## config.mk

```make
export PLATFORM = asap7
export DESIGN_NAME = serial_adder_core_flat
export DESIGN_NICKNAME = d
export VERILOG_FILES = /design/src/rtl/serial_adder_core_if.sv /design/src/rtl/serial_adder_core.sv /design/src/flat_wrapper.sv
export SDC_FILE = /design/constraint.sdc
export NUM_CORES = 1
export LEC_CHECK = 0
export BUFFER_PORTS_ARGS = -buffer_cell BUFx2_ASAP7_75t_R
export CAP_MARGIN = 20
export CORE_MARGIN = 1
export CORE_UTILIZATION = 60
export CORNER = BC
export CTS_CLUSTER_DIAMETER = 40
export DETAILED_ROUTE_END_ITERATION = 16
export HOLD_SLACK_MARGIN = 12.0
export PLACE_DENSITY = 0.86
export SLEW_MARGIN = 25
export SYNTH_ARGS = -nofsm -noshare
export SYNTH_HDL_FRONTEND = slang
export SYNTH_SLANG_ARGS = --single-unit
export TNS_END_PERCENT = 100
```

## constraint.sdc

```tcl
# times in ps, capacitances in fF
create_clock -name clk -period 270 [get_ports clk]
set_input_delay 27 -clock clk [delete_from_list [all_inputs] [get_ports clk]]
set_output_delay 27 -clock clk [all_outputs]
set_load 10 [all_outputs]
```

## src/rtl/serial_adder_core_if.sv

```systemverilog
// Operand/result handshake bundle for serial_adder_core.
// The master side presents operands and takes results; the core is the slave.
interface serial_adder_core_if #(
  parameter int WIDTH = 8
);
  logic             in_valid;
  logic             in_ready;
  logic [WIDTH-1:0] a;
  logic [WIDTH-1:0] b;
  logic             sub;
  logic             carry_in;
  logic             out_valid;
  logic             out_ready;
  logic [WIDTH-1:0] sum;
  logic             carry_out;
  logic             overflow;
  logic             busy;

  modport master (
    output in_valid, a, b, sub, carry_in, out_ready,
    input  in_ready, out_valid, sum, carry_out, overflow, busy
  );

  modport slave (
    input  in_valid, a, b, sub, carry_in, out_ready,
    output in_ready, out_valid, sum, carry_out, overflow, busy
  );
endinterface

```

## src/rtl/serial_adder_core.sv

```systemverilog
// Digit-serial add/subtract: DIGIT bits per clock, WIDTH/DIGIT cycles per
// operation, valid/ready on both sides, with carry-out and signed overflow.
module serial_adder_core #(
  parameter int WIDTH = 8,
  parameter int DIGIT = 2
) (
  input  logic                 clk,
  input  logic                 rst,
  serial_adder_core_if.slave   io
);
  localparam int N  = WIDTH / DIGIT;
  localparam int CW = (N > 1) ? $clog2(N) : 1;

  generate
    if (WIDTH < 1 || DIGIT < 1 || (WIDTH % DIGIT) != 0) begin : g_bad_params
      $error("serial_adder_core: DIGIT must divide WIDTH exactly");
    end
  endgenerate

  typedef enum logic [1:0] {IDLE, RUN, DONE} state_t;

  state_t               state, state_nxt;
  logic [WIDTH-1:0]     a_sh, b_sh, res_sh, sum_r;
  logic                 cy, co_r, ov_r;
  logic [CW-1:0]        cnt;
  logic [DIGIT:0]       dsum;
  logic [WIDTH+DIGIT-1:0] res_cat;
  logic                 last, accept, msb_cin;

  always_comb begin
    dsum    = {1'b0, a_sh[DIGIT-1:0]} + {1'b0, b_sh[DIGIT-1:0]} + {{DIGIT{1'b0}}, cy};
    res_cat = {dsum[DIGIT-1:0], res_sh};
    last    = (cnt == CW'(N - 1));
    accept  = (state == IDLE) && io.in_valid;
    // Carry into the top bit of this digit, recovered from its sum bit;
    // only meaningful on the final digit where it is the carry into the MSB.
    msb_cin = a_sh[DIGIT-1] ^ b_sh[DIGIT-1] ^ dsum[DIGIT-1];
  end

  always_comb begin
    state_nxt = state;
    case (state)
      IDLE:    if (io.in_valid) state_nxt = RUN;
      RUN:     if (last)        state_nxt = DONE;
      DONE:    if (io.out_ready) state_nxt = IDLE;
      default: state_nxt = IDLE;
    endcase
  end

  always_ff @(posedge clk) begin
    if (rst) state <= IDLE;
    else     state <= state_nxt;
  end

  always_ff @(posedge clk) begin
    if (rst) begin
      a_sh   <= '0;
      b_sh   <= '0;
      res_sh <= '0;
      cy     <= 1'b0;
      cnt    <= '0;
      sum_r  <= '0;
      co_r   <= 1'b0;
      ov_r   <= 1'b0;
    end else if (accept) begin
      // Subtract is a + ~b + ~borrow_in, so both are inverted once here.
      a_sh <= io.a;
      b_sh <= io.sub ? ~io.b : io.b;
      cy   <= io.sub ^ io.carry_in;
      cnt  <= '0;
    end else if (state == RUN) begin
      a_sh   <= a_sh >> DIGIT;
      b_sh   <= b_sh >> DIGIT;
      res_sh <= res_cat[WIDTH+DIGIT-1:DIGIT];
      cy     <= dsum[DIGIT];
      cnt    <= cnt + CW'(1);
      if (last) begin
        sum_r <= res_cat[WIDTH+DIGIT-1:DIGIT];
        co_r  <= dsum[DIGIT];
        ov_r  <= msb_cin ^ dsum[DIGIT];
      end
    end
  end

  assign io.in_ready  = (state == IDLE);
  assign io.out_valid = (state == DONE);
  assign io.busy      = (state != IDLE);
  assign io.sum       = sum_r;
  assign io.carry_out = co_r;
  assign io.overflow  = ov_r;
endmodule

```

## src/flat_wrapper.sv

```systemverilog
// flat-port wrapper written by rule: the top's interface ports become plain ports
module serial_adder_core_flat 
#(
  parameter int WIDTH = 8,
  parameter int DIGIT = 2
)
  (clk, rst, io_in_valid, io_a, io_b, io_sub, io_carry_in, io_out_ready, io_in_ready, io_out_valid, io_sum, io_carry_out, io_overflow, io_busy);
  serial_adder_core_if #(.WIDTH(WIDTH)) io_i ();
  input  logic clk;
  input  logic rst;
  input wire logic [$bits(io_i.in_valid)-1:0] io_in_valid;
  input wire logic [$bits(io_i.a)-1:0] io_a;
  input wire logic [$bits(io_i.b)-1:0] io_b;
  input wire logic [$bits(io_i.sub)-1:0] io_sub;
  input wire logic [$bits(io_i.carry_in)-1:0] io_carry_in;
  input wire logic [$bits(io_i.out_ready)-1:0] io_out_ready;
  output wire logic [$bits(io_i.in_ready)-1:0] io_in_ready;
  output wire logic [$bits(io_i.out_valid)-1:0] io_out_valid;
  output wire logic [$bits(io_i.sum)-1:0] io_sum;
  output wire logic [$bits(io_i.carry_out)-1:0] io_carry_out;
  output wire logic [$bits(io_i.overflow)-1:0] io_overflow;
  output wire logic [$bits(io_i.busy)-1:0] io_busy;
  assign io_i.in_valid = io_in_valid;
  assign io_i.a = io_a;
  assign io_i.b = io_b;
  assign io_i.sub = io_sub;
  assign io_i.carry_in = io_carry_in;
  assign io_i.out_ready = io_out_ready;
  assign io_in_ready = io_i.in_ready;
  assign io_out_valid = io_i.out_valid;
  assign io_sum = io_i.sum;
  assign io_carry_out = io_i.carry_out;
  assign io_overflow = io_i.overflow;
  assign io_busy = io_i.busy;
  serial_adder_core #(.WIDTH(WIDTH), .DIGIT(DIGIT)) u_core (.clk(clk), .rst(rst), .io(io_i));
endmodule
```

# After elaboration in Yosys (flattened, before gate mapping)
# Index checks and enable logic that the tools add are counted.
op_classes:
  addsub: 3
  n_eq_ne: 6
  mux: 11
  n_bitwise: 6
  n_reduce_logical: 8
ops:
  columns: ["op", "count"]
  rows:
  - ["8-bit two-way mux", 5]
  - ["8-bit inverter", 1]
  - ["2-bit two-way mux", 3]
  - ["2-bit case mux with 3 select lines", 1]
  - ["3-bit AND reduction", 2]
  - ["2-bit == test, second input constant", 2]
  - ["2-bit != test, second input constant", 2]
  - ["2-bit nonzero test", 2]
  - ["1-bit XOR", 4]
  - ["2-bit by 2-bit adder with 3-bit output", 1]
  - ["3-bit by 1-bit adder with 3-bit output", 1]
  - ["2-bit by 1-bit adder with 2-bit output, second input constant", 1]
  - ["2-bit by 1-bit == test with 1-bit output, second input constant", 1]
  - ["2-bit logical NOT", 1]
  - ["1-bit two-way mux", 2]
  - ["2-bit by 1-bit != test with 1-bit output, second input constant", 1]
  - ["2-bit AND reduction", 1]
  - ["2-bit OR reduction", 1]
  - ["1-bit logical AND", 1]
  - ["1-bit inverter", 1]
word_totals:
  ff_bits: 39
  out_inout_bits: 13

# Longest topological paths before layout
# Gate-level depths: netlist of the first run.
depth:
  ltp_word: 4
  ltp_mapped: 6
  ltp_nobuf: 6

# Worst setup path after synthesis of the first run
# Ideal clock, no wire load.
synth_timing:
  kind: "register -> register"
  start: "register u_core.b_sh[0]"
  end: "register u_core.ov_r, in the netlist u_core.io.overflow"
  setup_ps: 15.3
  t_arrival_ps: 161.2
  required_ps: 254.7
  path_slack_ps: 93.4
  path_stages_with_launch: 7
  cell_sequence: "DFFHQNx1 > FAx1 > INVx1 > FAx1 > XNOR2x2 > NAND2x1 > OA211x2"
synth_rtl:
  columns: ["element", "line", "text"]
  rows:
  - ["start: declaration", "serial_adder_core.sv:23", "logic [WIDTH-1:0] a_sh, b_sh, res_sh, sum_r;"]
  - ["start signal: assignment", "serial_adder_core.sv:68", "b_sh <= io.sub ? ~io.b : io.b;"]
  - ["start signal: assignment", "serial_adder_core.sv:73", "b_sh <= b_sh >> DIGIT;"]
  - ["2-bit by 2-bit adder with 3-bit output", "serial_adder_core.sv:31", "dsum = {1'b0, a_sh[DIGIT-1:0]} + {1'b0, b_sh[DIGIT-1:0]} + {{DIGIT{1'b0}}, cy};"]
  - ["3-bit by 1-bit adder with 3-bit output", "serial_adder_core.sv:31", null]
  - ["net u_core.dsum[2]", "serial_adder_core.sv:26", "logic [DIGIT:0] dsum;"]
  - ["1-bit XOR", "serial_adder_core.sv:80", "ov_r <= msb_cin ^ dsum[DIGIT];"]
  - ["end signal: assignment", "serial_adder_core.sv:80", null]
  - ["end: declaration", "serial_adder_core.sv:24", "logic cy, co_r, ov_r;"]
# The timed path passes the listed nets, and every way through them passes these cells.
# A chain may end at the register's enable or synchronous reset.

# Worst setup path after layout of the first run
layout_timing:
  start: "register u_core.state[1]"
  end: "output io_in_ready"
layout_between:
  elab_chain_len: 1
layout_rtl:
  columns: ["element", "line", "text"]
  rows:
  - ["start: declaration", "serial_adder_core.sv:22", "state_t state, state_nxt;"]
  - ["start signal: assignment", "serial_adder_core.sv:52", "else state <= state_nxt;"]
  - ["2-bit logical NOT", "serial_adder_core.sv:85", "assign io.in_ready = (state == IDLE);"]
  - ["end: declaration", "flat_wrapper.sv:17", "output wire logic [$bits(io_i.in_ready)-1:0] io_in_ready;"]
# No other way between the ends.

==> Flow_metrics.wiki, run 1 <==
{| class="wikitable"
! Metric !! Value
|-
| Status || completed
|-
| Final HPWL from detailed placement || 316 microns
|-
| Maximum achievable frequency || 4.78 GHz
|-
| Setup slack of the worst register-to-register path || 84 ps
|-
| Number of max-cap violations || 0
|-
| Terminus of the critical flop-to-flop path || u_core.io.carry_out
|-
| Xor and xnor area share after synthesis || 6.87%
|-
| Most frequent standard cell in the layout excluding fill and tap cells || BUFx2
|-
| Share of the clock period used by the worst path after layout || 77.4%
|-
| Worst reg-to-reg path cell count || 3
|-
| Core Area || 40.2 sq um
|-
| Average routed wire per standard cell || 1.56 microns
|-
| Cell Count, Final, Fillers Out || 260
|-
| Final core utilization || 72.0%
|-
| GR Overflow Total || 0
|-
| Cell Area, Placed || 28.2 sq um
|-
| Summed area of non-filler cells in the final layout || 29.0 sq um
|-
| Hold WC Path Type || primary input to flip-flop
|-
| List of cells traversed by the critical path || NAND2x2, INVx4, BUFx2
|-
| Global routing's busiest layer || M3
|-
| CTS H-tree lvls || 2
|-
| Pin count of the biggest net entering global routing || 23
|-
| Maximum VDD drop || 4230 uV
|-
| FF-to-FF Start || u_core.state[0]
|-
| Final Slew Violations || 0
|-
| Worst hold stages || 4
|-
| Placed Instances || 250
|-
| Syn-to-layout area delta || 12.8%
|-
| Part of the Yosys area used for sequential elements || 42.0%
|-
| Global-route M3 utilization || 15.8%
|-
| Antenna Violating Nets Remaining || 0
|-
| Number of nets produced by synthesis || 205
|-
| Global-route total usage across every layer || 7.38%
|-
| Power density over cell area || 14100 mW/mm^2
|-
| Via count of the routed design || 1657
|-
| Arithmetic-cell share of the synthesized area counting full adders, half adders and majority gates || 1.59%
|-
| Share of the synthesized area in compound gates (AO/OA/AOI/OAI) || 19.6%
|-
| Total setup buffers inserted after CTS || 0
|-
| Worst endpoint required time || 243 ps
|-
| Initial detailed-routing violation count || 34
|-
| Endpoint kind of the worst setup timing path || output port
|-
| Count of buffers from port buffering || 34
|-
| Fin crit period || 209 ps
|-
| Synthesized instance count || 181
|-
| Boundary Pins || 35
|-
| Total buffers and inverters traversed by the critical path || 2
|-
| Slowest stage cell on the critical path || DFFHQNx1
|-
| Max-slew headroom || 70.1%
|-
| Total number of nets in the final design || 238
|-
| Startpoint of the worst hold path || io_a[6]
|-
| Critical path class || flip-flop to output port
|-
| CP delay by family, top || flip-flops
|-
| Setup repair after global routing missed its margin || no
|-
| Clock Pin Slew Worst Setup and Hold Paths || 23 ps
|-
| Biggest fanout along the worst timing path || 9
|-
| Wire length of the first global-routing pass || 668 microns
|-
| Startpoint kind of the worst setup timing path || flip-flop
|-
| Clock Skews || 2.88 ps
|-
| Number of rows created at floorplan || 23
|-
| Clock Latency Late Sink || 37 ps
|-
| CTS Hold Bufs || 3
|-
| Setup violation total in the final timing report || 0
|-
| Top library cells by usage in the layout, fill and taps aside || 43 x BUFx2, 37 x DFFHQNx1, 27 x INVx1, 19 x NAND2x1, 17 x OA211x2
|-
| Clock buffer count from CTS || 5
|-
| Actual slew at the worst max-slew pin || 95.6 ps
|-
| RePlAce Congestion || 0.479
|-
| Number of global-route vias before repair || 1544
|-
| Die Width || 8.54 microns
|-
| Post-cts repair resize count || 0
|-
| Fraction of layout instances using a drive strength above 1 || 49.5%
|-
| Post-Route WL || 406 microns
|-
| Crit-path max cell delay || 68 ps
|-
| Area of the die || 73.0 sq um
|-
| Basic-gate share of the synthesized area counting and, or, nand and nor cells || 19.1%
|-
| DRC violation count after routing || 0
|-
| Dominant combinational cell family by area after synthesis || compound AO/OA/AOI/OAI gates
|-
| Accumulated negative setup slack || 0 ps
|-
| Endpoint, Worst Hold || u_core.a_sh[6]
|-
| Initial Utilization || 63.8%
|-
| M2 usage in global routing || 14.3%
|-
| Pwr Total || 0.408 mW
|-
| Number of hold-slack violations in the final timing report || 0
|-
| Vias per std cell || 6.37
|-
| Post-synthesis instance area || 25.7 sq um
|-
| Grt M4 use || 3.55%
|-
| Synth warnings || 1
|-
| Die height || 8.54 microns
|-
| Flip-flop and latch count after synthesis || 37
|-
| Static leakage || 18.5 nW
|-
| Number of detailed-route iterations in the first pass || 3
|-
| Mean Syn Cell Area || 0.142 sq um
|-
| Maximum buffer depth of the clock tree || 2
|-
| Antenna fix cells || 0
|-
| # clock sinks || 37
|-
| CTS Root Buffer Type || BUFx2
|-
| TritonCTS clock tree || built
|-
| Endpoint arrival time on the critical path || 182 ps
|-
| Distinct cells, synth || 27
|}
==> where the power goes <==
| group | switching (mW) | leakage (nW) | internal, mW |
|---|---|---|---|
| clock network | 0.0633 | 0.348 | 0.0386 |
| logic | 0.0370 | 12.2 | 0.0389 |
| registers | 0.0102 | 6.04 | 0.221 |
==> routing by layer <==
layer | wire, microns | part of all wire [%]
M3 | 209 | 51
M2 | 143 | 35
M5 | 13 | 3.2
M6 | 0 | 0
M7 | 0 | 0
M4 | 40 | 9.9
==> logic make-up (layout without fill, tap and decap cells) <==
kind of cell,after synthesis,in the layout
xor gates and xnor gates,11,11
and+or+nand+nor,53,53
adders and majority gates,2,2
AOI/OAI and AO/OA,37,37
buffers and inverters,41,74
DFF,37,37
==> cells in the mapped netlist <==
library cell / number / area share, %
INVx8: 1 / 0.57
INVx1: 27 / 4.6
XNOR2x2: 2 / 1.2
OA211x2: 17 / 7.7
NOR2x1: 10 / 3.4
AND3x1: 6 / 2.0
AND2x2: 6 / 2.0
AO222x2: 7 / 4.8
OA222x2: 6 / 4.1
BUFx2: 4 / 1.1
BUFx12f: 1 / 1.0
BUFx3: 2 / 0.68
OA21x2: 5 / 2.0
OR3x1: 3 / 1.0
AOI21x1: 1 / 0.45
FAx1: 2 / 1.6
INVx4: 1 / 0.34
OR4x1: 2 / 0.79
NOR2x2: 1 / 0.57
BUFx6f: 4 / 2.3
XOR2x2: 9 / 5.6
NAND2x2: 3 / 1.7
DFFHQNx1: 37 / 42
OR2x2: 3 / 1.0
NAND2x1: 19 / 6.5
OAI22x1: 1 / 0.57
INVx3: 1 / 0.28
==> worst max-delay path by stage <==
stage / start / to / cells after the start
floorplan: u_core.b_sh[0] / u_core.io.overflow / 6
global placement: u_core.state[0] / u_core.io.overflow / 3
detailed placement: u_core.state[0] / u_core.io.sum[1] / 4
CTS: u_core.state[1] / io_in_ready / 3
global route: u_core.state[1] / io_in_ready / 3
finish: u_core.state[1] / io_in_ready / 3
==> metrics by stage <==
stage / hold slack [ps] / setup slack (ps)
5_1_grt: 13.4 / 57.5
4_1_cts: 14.0 / 65.0
2_1_floorplan: 34.8 / 93.4
3_5_place_dp: 47.7 / 82.3
6_report: 14.6 / 61.0
3_3_place_gp: 47.0 / 85.6
==> sequential cells by signal (all words and copies together) (netlist names) <==
name,count
u_core.res_sh,6
u_core.a_sh,8
u_core.io.carry_out,1
u_core.cy,1
u_core.state,2
u_core.io.overflow,1
u_core.io.sum,8
u_core.cnt,2
u_core.b_sh,8
==> worst reg2reg max path, stage delays in order (launching register included) <==
cell and delay (ps):
DFFHQNx1 69, INVx8 18, AND3x1 56, OA211x2 36
==> area by class of cell <==
class | count | area [sq um]
Inverter | 30 | 1.49
Timing Repair Buffer | 37 | 2.70
Sequential cell | 37 | 10.8
Clock buffer | 7 | 0.554
Tap cell | 46 | 1.34
Fill cell | 211 | 11.3
Multi-Input combinational cell | 103 | 12.1
No activity file was read; power rests on OpenSTA's default activity.
==> run 2, diff against run 1 <==
- CORE_UTILIZATION: 60 -> 50
- PLACE_DENSITY: 0.86 -> 0.76
- clock period: 270 -> 190 ps (I/O delays scaled with it)
==> run 2 against run 1 <==
  * Sequential power up 41%
  * Combinational power up 57%
  * Flip-flop and latch count did not move
  * Critical path type is now flip-flop to flip-flop
  * Critical endpoint is now u_core.io.overflow
  * Largest cell class unchanged
==> Flow_metrics.wiki, run 2 (same netlist as run 1, synthesis figures left out) <==
{| class="wikitable"
! Metric !! Value
|-
| Endpoint arrival time on the critical path || 213 ps
|-
| Maximum buffer depth of the clock tree || 2
|-
| Area of the die || 84.0 sq um
|-
| Average routed wire per standard cell || 1.45 microns
|-
| Cell Count, Final, Fillers Out || 287
|-
| Antenna fix cells || 0
|-
| Antenna Violating Nets Remaining || 0
|-
| Cell Area, Placed || 28.8 sq um
|-
| Top library cells by usage in the layout, fill and taps aside || 57 x BUFx2, 37 x DFFHQNx1, 27 x INVx1, 19 x NAND2x1, 17 x OA211x2
|-
| # fillers || 260
|-
| Clock Pin Slew Worst Setup and Hold Paths || 25 ps
|-
| Core Area || 50.0 sq um
|-
| Clock Latency Late Sink || 39 ps
|-
| Count of buffers from port buffering || 34
|-
| Clock buffer count from CTS || 5
|-
| Endpoint kind of the worst setup timing path || flip-flop
|-
| GR Overflow Total || 0
|-
| Share of the clock period used by the worst path after layout || 95.4%
|-
| Fraction of power consumed by combinational cells || 18.6%
|-
| Amount of wire on M4 after detailed routing || 38 microns
|-
| Vias per std cell || 6.02
|-
| Startpoint kind of the worst setup timing path || flip-flop
|-
| Reg power frac || 50.8%
|-
| Post-Route WL || 415 microns
|-
| Placed Instances || 261
|-
| Share of power burned in the clock network || 30.7%
|-
| Fin crit period || 181 ps
|-
| Critical path class || flip-flop to flip-flop
|-
| TritonCTS clock tree || built
|-
| Summed area of non-filler cells in the final layout || 31.0 sq um
|-
| CTS H-tree lvls || 2
|-
| M2 Routed Length || 163 microns
|-
| Boundary Pins || 35
|-
| Wire length of the first global-routing pass || 686 microns
|-
| Share of total power consumed by net switching || 26.4%
|-
| Fraction of layout instances using a drive strength above 1 || 54.0%
|-
| Initial detailed-routing violation count || 21
|-
| Clock Skews || 2.92 ps
|-
| Final Slew Violations || 0
|-
| Pin count of the biggest net entering global routing || 18
|-
| Global-route total usage across every layer || 6.25%
|-
| Accumulated negative setup slack || 0 ps
|-
| Biggest fanout along the worst timing path || 3
|-
| Maximum achievable frequency || 5.52 GHz
|-
| Number of rows created at floorplan || 26
|-
| Power dissipated by switching net loads || 0.169 mW
|-
| Worst reg-to-reg path cell count || 6
|-
| Setup repair after global routing missed its margin || no
|-
| Static leakage || 20.0 nW
|-
| Initial Utilization || 51.3%
|-
| Final HPWL from detailed placement || 300 microns
|-
| RePlAce Congestion || 0.482
|-
| Via count of the routed design || 1728
|-
| CTS Root Buffer Type || BUFx2
|-
| Hold WC Path Type || primary input to flip-flop
|-
| Number of global-route vias before repair || 1573
|-
| DRC violation count after routing || 0
|-
| Setup violation total in the final timing report || 0
|-
| Most frequent standard cell in the layout excluding fill and tap cells || BUFx2
|-
| Max-slew headroom || 84.4%
|-
| Actual slew at the worst max-slew pin || 49.8 ps
|-
| Number of hold-slack violations in the final timing report || 0
|-
| Power density over cell area || 20700 mW/mm^2
|-
| M3 routed WL || 200 microns
|-
| # clock sinks || 37
|-
| Status || completed
|-
| Maximum VDD drop || 4530 uV
|-
| Die height || 9.17 microns
|-
| Worst endpoint required time || 222 ps
|-
| Total number of nets in the final design || 258
|-
| Number of detailed-route iterations in the first pass || 3
|-
| Syn-to-layout area delta || 20.5%
|-
| Internal power summed over all cells || 0.471 mW
|-
| Die Width || 9.17 microns
|-
| Worst hold stages || 3
|-
| Number of max-cap violations || 0
|}
## run 2: timing repair
item,in CTS,in global routing
gates resized for setup,0,0
hold buffers,15,3
setup buffers,0,0
endpoints found under the hold margin,14,3
## run 2: cell type report
type	count	area, sq um	share of cell area, %
Clock buffer	8	0.831	2.68
Inverter	30	1.49	4.80
Multi-Input combinational cell	103	12.1	39.1
Sequential cell	37	10.8	34.9
Tap cell	52	1.52	4.90
Timing Repair Buffer	57	4.23	13.7
## run 2: power groups by stage
stage | Combinational, mW | Sequential (mW) | Clock [mW]
finish | 0.119 | 0.325 | 0.196
global route | 0.124 | 0.326 | 0.206
CTS | 0.118 | 0.325 | 0.197
detailed placement | 0.111 | 0.337 | 0
global placement | 0.111 | 0.337 | 0
floorplan | 0.0973 | 0.336 | 0
## run 2: worst paths after layout
check | start | endpoint | slack (ps)
max | u_core.b_sh[0] | u_core.io.overflow | 9
min | io_b[0] | u_core.b_sh[0] | 14
max reg2reg | u_core.b_sh[0] | u_core.io.overflow | 9
min reg2reg | u_core.a_sh[2] | u_core.a_sh[0] | 48
## run 2: per-layer routing
layer / part of all wire (%) / vias to the layer above / track usage [%]
M1: - / 710 / -
M2: 39 / 909 / 13.4
M3: 48 / 90 / 11.9
M4: 9.2 / 19 / 3.02
M5: 3.1 / 0 / 2.30
M6: 0 / 0 / 0
M7: 0 / - / 0
## run 2: critical path, stage by stage (launching register included)
cell	delay [ps]
DFFHQNx1	48
FAx1	28
INVx1	14
FAx1	26
XNOR2x2	31
NAND2x1	7
OA211x2	20
## run 2: stage by stage
stage               hold WS, ps  power, mW  util, %  worst slack, ps
floorplan                  26.8      0.433        -             13.4
global route               12.4      0.656     61.9             2.28
finish                     14.0      0.640     61.9             8.81
CTS                        13.3      0.640     61.4             8.34
detailed placement         39.7      0.448     57.6             6.95
global placement           39.0      0.447     57.6             9.51
